$ cat config.mk
export PLATFORM = ihp-sg13g2
export DESIGN_NAME = arm_fetch_unit
export DESIGN_NICKNAME = d
export VERILOG_FILES = /design/src/rtl/arm_fetch_pkg.sv /design/src/rtl/arm_fetch_unit_buf.sv /design/src/rtl/arm_fetch_unit.sv
export SDC_FILE = /design/constraint.sdc
export NUM_CORES = 1
export LEC_CHECK = 0
export ABC_AREA = 0
export BUFFER_PORTS_ARGS = -buffer_cell sg13g2_buf_2
export CAP_MARGIN = 20
export CORE_MARGIN = 17
export CORE_UTILIZATION = 45
export DETAILED_ROUTE_END_ITERATION = 12
export PLACE_DENSITY = 0.72
export SETUP_SLACK_MARGIN = 0.3
export SYNTH_ARGS = -nofsm -noshare
export SYNTH_HDL_FRONTEND = slang
export SYNTH_SLANG_ARGS = --single-unit
$ cat constraint.sdc
create_clock -name clk -period 2 [get_ports clk]
set_input_delay 0.5 -clock clk [delete_from_list [all_inputs] [get_ports clk]]
set_output_delay 0.5 -clock clk [all_outputs]
set_load 0.03 [all_outputs]
$ cat src/rtl/arm_fetch_pkg.sv
// Shared types and constants for the ARM-state fetch stage.
package arm_fetch_pkg;

  typedef enum logic [1:0] {
    S_BOOT = 2'd0,
    S_RUN  = 2'd1,
    S_HALT = 2'd2
  } fetch_state_e;

  localparam int          INSTR_W  = 32;
  localparam logic [31:0] PC_INC   = 32'd4;
  localparam logic [31:0] PC_AHEAD = 32'd8;

  typedef struct packed {
    logic [31:0]        pc;
    logic [INSTR_W-1:0] instr;
  } fetch_entry_t;

  function automatic int cnt_w(input int depth);
    return $clog2(depth + 1);
  endfunction

endpackage

$ cat src/rtl/arm_fetch_unit_buf.sv
// Prefetch FIFO of {pc, instr}; clear beats push and pop, head is read combinationally.
module fetch_buf
  import arm_fetch_pkg::*;
#(
  parameter int DEPTH = 2
) (
  input  logic                    i_clk,
  input  logic                    i_rst,
  input  logic                    i_clear,
  input  logic                    i_push,
  input  logic                    i_pop,
  input  fetch_entry_t            i_wdata,
  output fetch_entry_t            o_rdata,
  output logic [cnt_w(DEPTH)-1:0] o_count,
  output logic                    o_empty,
  output logic                    o_full
);

  localparam int AW = $clog2(DEPTH);
  localparam int CW = cnt_w(DEPTH);

  fetch_entry_t  r_mem [DEPTH];
  logic [AW-1:0] r_wr_ptr;
  logic [AW-1:0] r_rd_ptr;
  logic [CW-1:0] r_count;
  logic          w_do_push;
  logic          w_do_pop;

  assign o_empty   = (r_count == '0);
  assign o_full    = (r_count == CW'(DEPTH));
  assign w_do_pop  = i_pop && !o_empty;
  // A full FIFO still takes a push when the head leaves in the same cycle.
  assign w_do_push = i_push && (!o_full || w_do_pop);
  assign o_count   = r_count;
  assign o_rdata   = r_mem[r_rd_ptr];

  always_ff @(posedge i_clk) begin
    if (w_do_push && !i_clear) r_mem[r_wr_ptr] <= i_wdata;
  end

  always_ff @(posedge i_clk) begin
    if (i_rst || i_clear) begin
      r_wr_ptr <= '0;
      r_rd_ptr <= '0;
      r_count  <= '0;
    end else begin
      if (w_do_push) r_wr_ptr <= r_wr_ptr + AW'(1);
      if (w_do_pop)  r_rd_ptr <= r_rd_ptr + AW'(1);
      r_count <= r_count + CW'(w_do_push) - CW'(w_do_pop);
    end
  end

  a_no_overflow: assert property (@(posedge i_clk) disable iff (i_rst || i_clear)
    !(i_push && o_full && !i_pop));

endmodule

$ cat src/rtl/arm_fetch_unit.sv
// ARM-state fetch stage: issues word fetches, buffers in-order responses, hands
// {instr, pc, pc+8} to decode and redirects on branch.
module arm_fetch_unit
  import arm_fetch_pkg::*;
#(
  parameter logic [31:0] RESET_PC = 32'h0000_0000,
  parameter int          DEPTH    = 2
) (
  input  logic         clk,
  input  logic         rst,
  output logic         imem_req_valid,
  input  logic         imem_req_ready,
  output logic [31:0]  imem_addr,
  input  logic         imem_rsp_valid,
  input  logic [31:0]  imem_rsp_data,
  input  logic         branch_valid,
  input  logic [31:0]  branch_target,
  input  logic         halt,
  output logic         instr_valid,
  input  logic         instr_ready,
  output logic [31:0]  instr_data,
  output logic [31:0]  instr_pc,
  output logic [31:0]  instr_pc8,
  output fetch_state_e dbg_state
);

  localparam int CW = cnt_w(DEPTH);

  // Handshakes: a transfer happens on a cycle with valid && ready; a raised
  // valid and its payload stay put until that transfer, except on branch/rst.
  fetch_state_e  r_state;
  logic [31:0]   r_pc;
  logic [31:0]   r_rsp_pc;
  logic [CW-1:0] r_outst;
  logic [CW-1:0] r_drop;
  logic          r_req_pend;
  logic [CW-1:0] w_count;
  logic [CW-1:0] w_occupancy;
  logic [31:0]   w_target;
  logic          w_empty, w_full, w_room, w_accept, w_push, w_pop;
  fetch_entry_t  w_head, w_wdata;

  assign w_target    = branch_target & ~32'd3;
  assign w_pop       = !w_empty && instr_ready && !branch_valid;
  // Slots in use after this cycle's pop; stale in-flight fetches still hold a slot.
  assign w_occupancy = w_count + r_outst - CW'(w_pop);
  assign w_room      = (w_occupancy < CW'(DEPTH));

  assign imem_req_valid = (r_state == S_RUN) && !branch_valid && (r_req_pend || w_room);
  assign imem_addr      = r_pc;
  assign w_accept       = imem_req_valid && imem_req_ready;
  assign w_push         = imem_rsp_valid && !branch_valid && (r_drop == '0);
  assign w_wdata        = '{pc: r_rsp_pc, instr: imem_rsp_data};

  fetch_buf #(.DEPTH(DEPTH)) u_buf (
    .i_clk   (clk),
    .i_rst   (rst),
    .i_clear (branch_valid),
    .i_push  (w_push),
    .i_pop   (w_pop),
    .i_wdata (w_wdata),
    .o_rdata (w_head),
    .o_count (w_count),
    .o_empty (w_empty),
    .o_full  (w_full)
  );

  always_ff @(posedge clk) begin
    if (rst) begin
      r_state    <= S_BOOT;
      r_pc       <= RESET_PC;
      r_rsp_pc   <= RESET_PC;
      r_outst    <= '0;
      r_drop     <= '0;
      r_req_pend <= 1'b0;
    end else begin
      if (branch_valid) begin
        r_pc       <= w_target;
        r_rsp_pc   <= w_target;
        r_outst    <= r_outst - CW'(imem_rsp_valid);
        r_drop     <= r_outst - CW'(imem_rsp_valid);
        r_req_pend <= 1'b0;
      end else begin
        if (w_accept) r_pc     <= r_pc + PC_INC;
        if (w_push)   r_rsp_pc <= r_rsp_pc + PC_INC;
        r_outst    <= r_outst + CW'(w_accept) - CW'(imem_rsp_valid);
        if (imem_rsp_valid && (r_drop != '0)) r_drop <= r_drop - CW'(1);
        r_req_pend <= imem_req_valid && !imem_req_ready;
      end
      case (r_state)
        S_BOOT:  r_state <= S_RUN;
        S_RUN:   if (halt && !(imem_req_valid && !imem_req_ready)) r_state <= S_HALT;
        S_HALT:  if (!halt) r_state <= S_RUN;
        default: r_state <= S_BOOT;
      endcase
    end
  end

  assign instr_valid = !w_empty;
  assign instr_data  = w_empty ? '0 : w_head.instr;
  assign instr_pc    = w_empty ? '0 : w_head.pc;
  assign instr_pc8   = instr_pc + PC_AHEAD;
  assign dbg_state   = r_state;

  a_slot_bound: assert property (@(posedge clk) disable iff (rst)
    !(w_full && (r_outst != '0)));

endmodule

# == Word level (Yosys, flattened, before mapping) ==
# Memory sizes are Yosys's and may differ from the RTL's. A register that Yosys moved wholly into a read port is not among the register bits.
# Index checks and enable logic that the tools add are counted.
# classes
addsub,13
reduce_logical,30
muxes,16
eq_ne,5
magnitude_cmp,1
# op_table
operator,count
32-bit 2-to-1 mux,6
"32-bit by 3-bit adder with 32-bit output, second input constant",2
"32-bit by 4-bit adder with 32-bit output, second input constant",1
1-bit logical AND,13
2-bit 2-to-1 mux,5
2-bit nonzero test,4
2-bit by 1-bit subtractor with 2-bit output,4
2-bit zero test,3
2-bit one-hot mux with 3 select lines,1
1-bit zero test,5
2-bit by 1-bit adder with 2-bit output,2
"2-bit equality test, second input constant",2
1-bit 2-to-1 mux,4
1-bit logical OR,3
"1-bit adder, second input constant",2
2-bit adder,1
"2-bit by 1-bit equality test with 1-bit output, second input constant",1
"2-bit < comparator, second input constant",1
"2-bit by 1-bit inequality test with 1-bit output, second input constant",1
"2-bit inequality test, second input constant",1
2-bit AND reduction,1
2-bit OR reduction,1
"2-bit by 1-bit subtractor with 2-bit output, second input constant",1
# word_totals
ram_bits,128
regBits,75
memories,1
output_inout_bits,132
word_cells,77
# memory_table
memory,depth,width,rd,rd_ports_with_merged_regs,write_ports,line_no,text
u_buf.r_mem,2,64,1,1,1,arm_fetch_unit_buf.sv:22,fetch_entry_t r_mem [DEPTH];

# == Depth between registers and ports, before layout ==
# Gate-level depths: netlist of the first run.
# logic_depth
depth_word,13
ltp_mapped,10

# == By module ==
# A second synthesis of the first run with hierarchy kept.
# hier_totals
hier_cells,1074
area_unflattened_um2,20375.0
# by_module_without_submodules
module,cells_each,area_each_um2,instances
fetch_buf,378,11022.5,1
arm_fetch_unit,696,9352.5,1

# == Least setup slack after synthesis of the first run ==
# No wires, ideal clock.
# synth_path
kind,register to output
start,reg with a tool-made name
end,out instr_pc8[31]
required_time_ns,1.500
n_path_buf,4
arrival_ns,1.708
setup_slack_ns,-0.208
path_stages_with_launch,11
cell_sequence,dfrbpq_1 > buf_16 > buf_16 > buf_2 > nand2b_1 > a21oi_1 > and3_1 > and4_1 > buf_2 > nand4_1 > xnor2_1
# synth_lines
item,line_no,text
"end, declared",arm_fetch_unit.sv:23,"output logic [31:0] instr_pc8,"

==> results of run 1 <==
what timing repair did:
item                       4_1_cts  5_1_grt
resized for setup              218       99
setup buffers                   46       22
setup endpoints to repair      103      137
pin swaps                       40       40
cloned                           0        0
area by class of cell:
cell class                 count  area share (%)
tie                          202            5.31
multi-input combinational    818            34.2
inverter                      37           0.789
timing repair buffer         421            19.3
sequential                   196            34.8
clock buffer                  50            5.48
clock inverter                 4          0.0789
routing by layer:
| layer | vias up | GRT usage (%) | part of all wire [%] |
|---|---|---|---|
| Metal1 | 5066 | - | - |
| Metal2 | 4416 | 22.8 | 51 |
| Metal3 | 258 | 16.5 | 46 |
| Metal4 | 0 | 0.132 | 3.2 |
| Metal5 | - | 0 | 0 |
metrics by stage:
step                instances  utilization (%)
finish                   1728             64.6
global route             1728             64.6
CTS                      1706             62.4
detailed placement       1606             54.9
global placement         1606             54.9
floorplan                1363                -
cells by family (layout without fill, tap and decap cells):
group / after synthesis / after routing / share of synthesized area (%)
compound gates: 172 / 172 / 8.28
xor+xnor: 62 / 62 / 4.55
buf+inv: 147 / 512 / 5.86
flops: 196 / 196 / 48.5
mux: 133 / 133 / 12.2
other cells: 2 / 202 / 0.0734
simple gates: 451 / 451 / 20.5
state kept, by name, summed over array words and instances, names as in the netlist, 2 cells and up, named ones only:
register	flops
dbg_state	2
imem_addr	30
r_drop	2
r_outst	2
r_rsp_pc	30
u_buf.o_count	2
u_buf.r_mem	124
critical path, cell delays in order, from the launching register on:
cell and delay, ps:
dfrbpq_2 220, buf_8 100, buf_8 80, nand3b_1 120, a221oi_1 200, buf_1 110
and3_1 110, and4_2 210, buf_1 100, nand3_1 90, xnor2_1 110, buf_2 120
power breakdown:
group,switching [W],internal (W)
registers,0.000313,0.00626
clock network,0.00122,0.00239
logic,0.000729,0.000820
total,0.00226,0.00946
synth_stat cells (30+ instances only):
| cell | n | area (um^2) |
|---|---|---|
| o21ai_1 | 46 | 417 |
| nor2_1 | 55 | 399 |
| dfrbpq_1 | 196 | 9600 |
| nor3_1 | 33 | 299 |
| buf_2 | 30 | 272 |
| nand4_1 | 31 | 337 |
| buf_1 | 74 | 537 |
| xnor2_1 | 35 | 508 |
| nand2_1 | 117 | 849 |
| a21oi_1 | 104 | 943 |
| inv_1 | 37 | 201 |
| mux2_1 | 133 | 2410 |
| nand3_1 | 35 | 318 |
| nand2b_1 | 68 | 617 |
how the worst max path moves through the flow:
stage,slack [ps],endpoint,startpoint
3_5_place_dp,-90,instr_pc8[26],register
4_1_cts,-420,instr_pc8[20],register
2_1_floorplan,20,instr_pc8[31],register
6_report,-450,instr_pc8[28],register
3_3_place_gp,-60,instr_pc8[23],register
5_1_grt,-600,instr_pc8[23],register
cell usage in the layout (no fill, tap or decap), drive strengths merged:
cell type | synthesis | layout
nor3 | 34 | 34
tielo | 1 | 6
nand2b | 68 | 68
nand2 | 117 | 117
buf | 110 | 471
nand4 | 31 | 31
and2 | 26 | 26
xor2 | 27 | 27
a21o | 3 | 3
a22oi | 10 | 10
or3 | 3 | 3
a21oi | 104 | 104
or2 | 9 | 9
dfrbpq | 196 | 196
nand3b | 3 | 3
or4 | 4 | 4
inv | 37 | 41
tiehi | 1 | 196
a221oi | 9 | 9
nor2b | 16 | 16
mux2 | 133 | 133
nor2 | 55 | 55
xnor2 | 35 | 35
nand3 | 35 | 35
and4 | 6 | 6
and3 | 17 | 17
nor4 | 27 | 27
o21ai | 46 | 46
==> flow_summary.toml, run 1 <==
[timing]
fmax_mhz = 408
finalSetupTns_ps = -13360
setup_viol = 70
slew_viol_final = 0
worstMarginPinSlew_ps = 350
skew_ps = 5.91
hold_violations = 0
fin_ws_ps = -451
drv_fanout = 1
min_period_over_period_pct = 123
rsz0062_at_grt = "yes"
whs_ps = 294
max_slew_margin_pct = 86.0
fin_crit_ps = 2450

[worst_setup_path]
worst-path-max-fanout = 6
r2r_slack_ps = -240
rr_worst_depth = 21
required_ps = 1500
critPathArrivalTime_ps = 1950
reg2reg_from = "u_buf.o_count[0]"
worst-setup-path-type = "reg -> out"
end_kind = "output pin"
worstReg2RegEnd = "imem_addr[28]"
cp-start-kind = "register"

[floorplanning]
die_w_um = 244
ios = 203
core-area_um2 = 42700
num_tap_cells = 0
start_util_pct = 46.3
dieHeight_um = 244
design.die.area_um2 = 59400
row_count = 54

[job]
maxCapViolCount = 0

[drt]
drt_first_iter_violations = 570
detail-route-antenna-nets = 0
totalWireLength_um = 45800
viasPerCell = 5.64
wl_per_cell_um = 26.5
route.metal3.wl_um = 20900
first_pass_iters = 5
wl_metal2_um = 23400
route.detailed.drc = 0
wl_metal4_um = 1490
num_vias = 9740

[placed_design]
place_area_um2 = 23400
dp_hpwl_um = 33400
place_congestion = 0.552
place_ws_ps = -91.8
portBuffers = 194

[grt]
grt_util_all_layers_pct = 9.69
grt_start_max_net_pins = 17
antenna_found_initial = 0
grt_overflow = 0
grt_pass1_wl_um = 67500
first_global_vias = 9946

[hold_path]
holdPathEnd = "dbg_state[1]"
hold_path_class = "in -> reg"
min_path_cells = 3
min-delay-start = "halt"

[clocking]
cts_made_buffers = 49
clk_pin_slew_ps = 30
cts_max_path_buffers = 3
ctsHoldBuffers = 0
cts_htree_levels = 5
clockRootBuffer = "buf_8"
worstSkewPairLatency_ps = 380
cts_tree = "done"
cts.sinks = 196

[layout]
n_antenna_cell = 0
area_growth_pct = 39.5
nNetsFinal = 1796
regArea_um2 = 9610
multi_input_area_um2 = 9440
drive_gt1_share_pct = 26.3
final_area_um2 = 27600
nFillCells = 2042

[logic_synthesis]
seq_area_frac_synth_pct = 48.5
syn_area_um2 = 19800
synthDistinctLibCells = 33
syn_inst = 1163
ys.warnings.count = 1
avgSynthCellArea_um2 = 17.0
ys_ff_latch = 196
synth_top_flop_cell = "dfrbpq_1"

[power_and_ir_drop]
leakage_nw = 1170
powerDensity_nw_per_um2 = 425
vdd_drop_max_v = 0.0106
power_w = 0.0117

[outcome]
status = "complete, but fails checks"
violations = "max-fanout violations, negative setup slack"
(Power assumes the default switching activity.)
==> inputs of run 2 (changes only) <==
==> constraint.sdc (replaced) <==
create_clock -name clk -period 2 [get_ports clk]
set_input_delay 0.5 -clock clk [delete_from_list [all_inputs] [get_ports clk]]
set_output_delay 0.5 -clock clk [all_outputs]
set_load 0.005 [all_outputs]
==> run 2 against run 1 <==
The run still ends with max-fanout violations, negative setup slack unresolved. Utilization shrank 2.4 points. Combinational power fell by 19%. Critical path depth grew 1. Sequential share of layout area is 1.3 points higher. Clock power hardly changed. Clock skew increased by 6.3 ps. Cell area shrank 3.6%. Hold slack gained 8.6 ps. Via count is 1.8% lower. Routed wire length is 3.1% lower. Global-route usage is 0.096 points lower. Critical endpoint is now instr_pc8[15]. Largest power group unchanged. Highest routed layer is now Metal5.
==> flow_summary.toml, run 2 (synthesis gave the netlist of run 1 again) <==
[grt]
grt_overflow = 0
grt_pass1_wl_um = 66800
first_global_vias = 9812
grt_util_all_layers_pct = 9.59
antenna_found_initial = 0
grt_start_max_net_pins = 17

[clocking]
clk_pin_slew_ps = 30
clockRootBuffer = "buf_8"
cts_htree_levels = 5
cts_made_buffers = 49
cts_tree = "done"
cts_max_path_buffers = 3
cts.sinks = 196
worstSkewPairLatency_ps = 380

[layout]
final_cell_mix = "buf_2, tiehi, dfrbpq_1"
top_register = "u_buf.r_mem"
n_antenna_cell = 0
largest_reg_flops = 124
nFillCells = 2118
area_growth_pct = 34.4
drive_gt1_share_pct = 25.9
nNetsFinal = 1773
final_area_um2 = 26600
final_common_cell = "buf_2"

[outcome]
violations = "max-fanout violations, negative setup slack"
status = "complete, but fails checks"

[timing]
slew_viol_final = 0
fin_crit_ps = 2370
drv_fanout = 1
worstMarginPinSlew_ps = 293
whs_ps = 303
fin_ws_ps = -368
skew_ps = 12.2
finalSetupTns_ps = -6990
rsz0062_at_grt = "yes"
max_slew_margin_pct = 88.3
fmax_mhz = 422
setup_viol = 30
hold_violations = 0
min_period_over_period_pct = 118

[worst_setup_path]
end_kind = "output pin"
cp-start-kind = "register"
critPathArrivalTime_ps = 1870
critical-path-max-stage-delay_ps = 220
cp_slowest_cell = "dfrbpq_2"
worst-path-max-fanout = 5
crit_chain = "buf_2, nand3_1, a221oi_1, buf_2, nand4_1, buf_2, buf_1, or2_1, buf_2, buf_1, xnor2_1, buf_2"
cpMostUsedCell = "buf_2"
worst-setup-path-type = "reg -> out"
required_ps = 1500

[placed_design]
place_area_um2 = 23300
portBuffers = 194
place_congestion = 0.548
dp_hpwl_um = 33800
place_ws_ps = -18.2

[drt]
first_pass_iters = 5
detail-route-antenna-nets = 0
totalWireLength_um = 44400
num_vias = 9566
viasPerCell = 5.61
drt_first_iter_violations = 466
wl_per_cell_um = 26.0
route.detailed.drc = 0

[floorplanning]
row_count = 54
num_tap_cells = 0
dieHeight_um = 244
ios = 203
die_w_um = 244
start_util_pct = 46.3
design.die.area_um2 = 59400
core-area_um2 = 42700

[power_and_ir_drop]
vdd_drop_max_v = 0.00931
leakage_nw = 1210
powerDensity_nw_per_um2 = 431

[job]
maxCapViolCount = 0

[hold_path]
hold_path_class = "in -> reg"
==> run 2: routing by layer <==
metal / share of wire, % / track usage (%) / vias up / wire length [um]
Metal5: 0.036 / 0 / - / 16
Metal4: 3.0 / 0.0513 / 2 / 1330
Metal3: 45 / 16.1 / 243 / 20200
Metal2: 51 / 22.9 / 4297 / 22900
Metal1: - / - / 5024 / -
==> run 2: area by class of cell <==
cell class / count / area, um^2 / share of cell area, %
Clock buffer: 50 / 1510 / 5.69
Clock inverter: 4 / 21.8 / 0.0819
Inverter: 37 / 209 / 0.785
Multi-Input combinational cell: 818 / 9480 / 35.7
Sequential cell: 196 / 9610 / 36.1
Tie cell: 202 / 1470 / 5.52
Timing Repair Buffer: 398 / 4290 / 16.1
==> run 2: power by group <==
group          switching [W]  total [W]  internal [W]
combinational       0.000580    0.00126      0.000681
clock                0.00124    0.00363       0.00239
sequential          0.000306    0.00656       0.00625
==> run 2: timing repair <==
item	in CTS	in global routing
resized for setup	161	48
setup endpoints to repair	105	128
pin swaps	65	45
setup buffers	36	22
hold buffers	0	0
==> run 2: final timing paths <==
kind | to | cells after the start | slack, ps | startpoint
min reg2reg | u_buf.r_mem[1][29] | 1 | 320 | u_buf.r_mem[1][29]
max | instr_pc8[15] | 12 | -370 | register
max reg2reg | imem_addr[14] | 21 | 10 | u_buf.o_count[1]
min | dbg_state[1] | 3 | 300 | halt
==> run 2: critical path, delay by kind of cell, from the launching register on <==
family | cells | cell delay (ps)
flip-flops | 1 | 220
AO/OA/AOI/OAI | 1 | 170
buffers and inverters | 7 | 690
XOR/XNOR | 1 | 90
AND/OR/NAND/NOR | 3 | 330
==> run 2: stage by stage <==
step,cells,total power (W),util (%)
3_5_place_dp,1593,0.00774,54.6
3_3_place_gp,1593,0.00768,54.6
4_1_cts,1683,0.0114,61.0
6_report,1705,0.0115,62.2
5_1_grt,1705,0.0118,62.2
2_1_floorplan,1363,0.00732,-
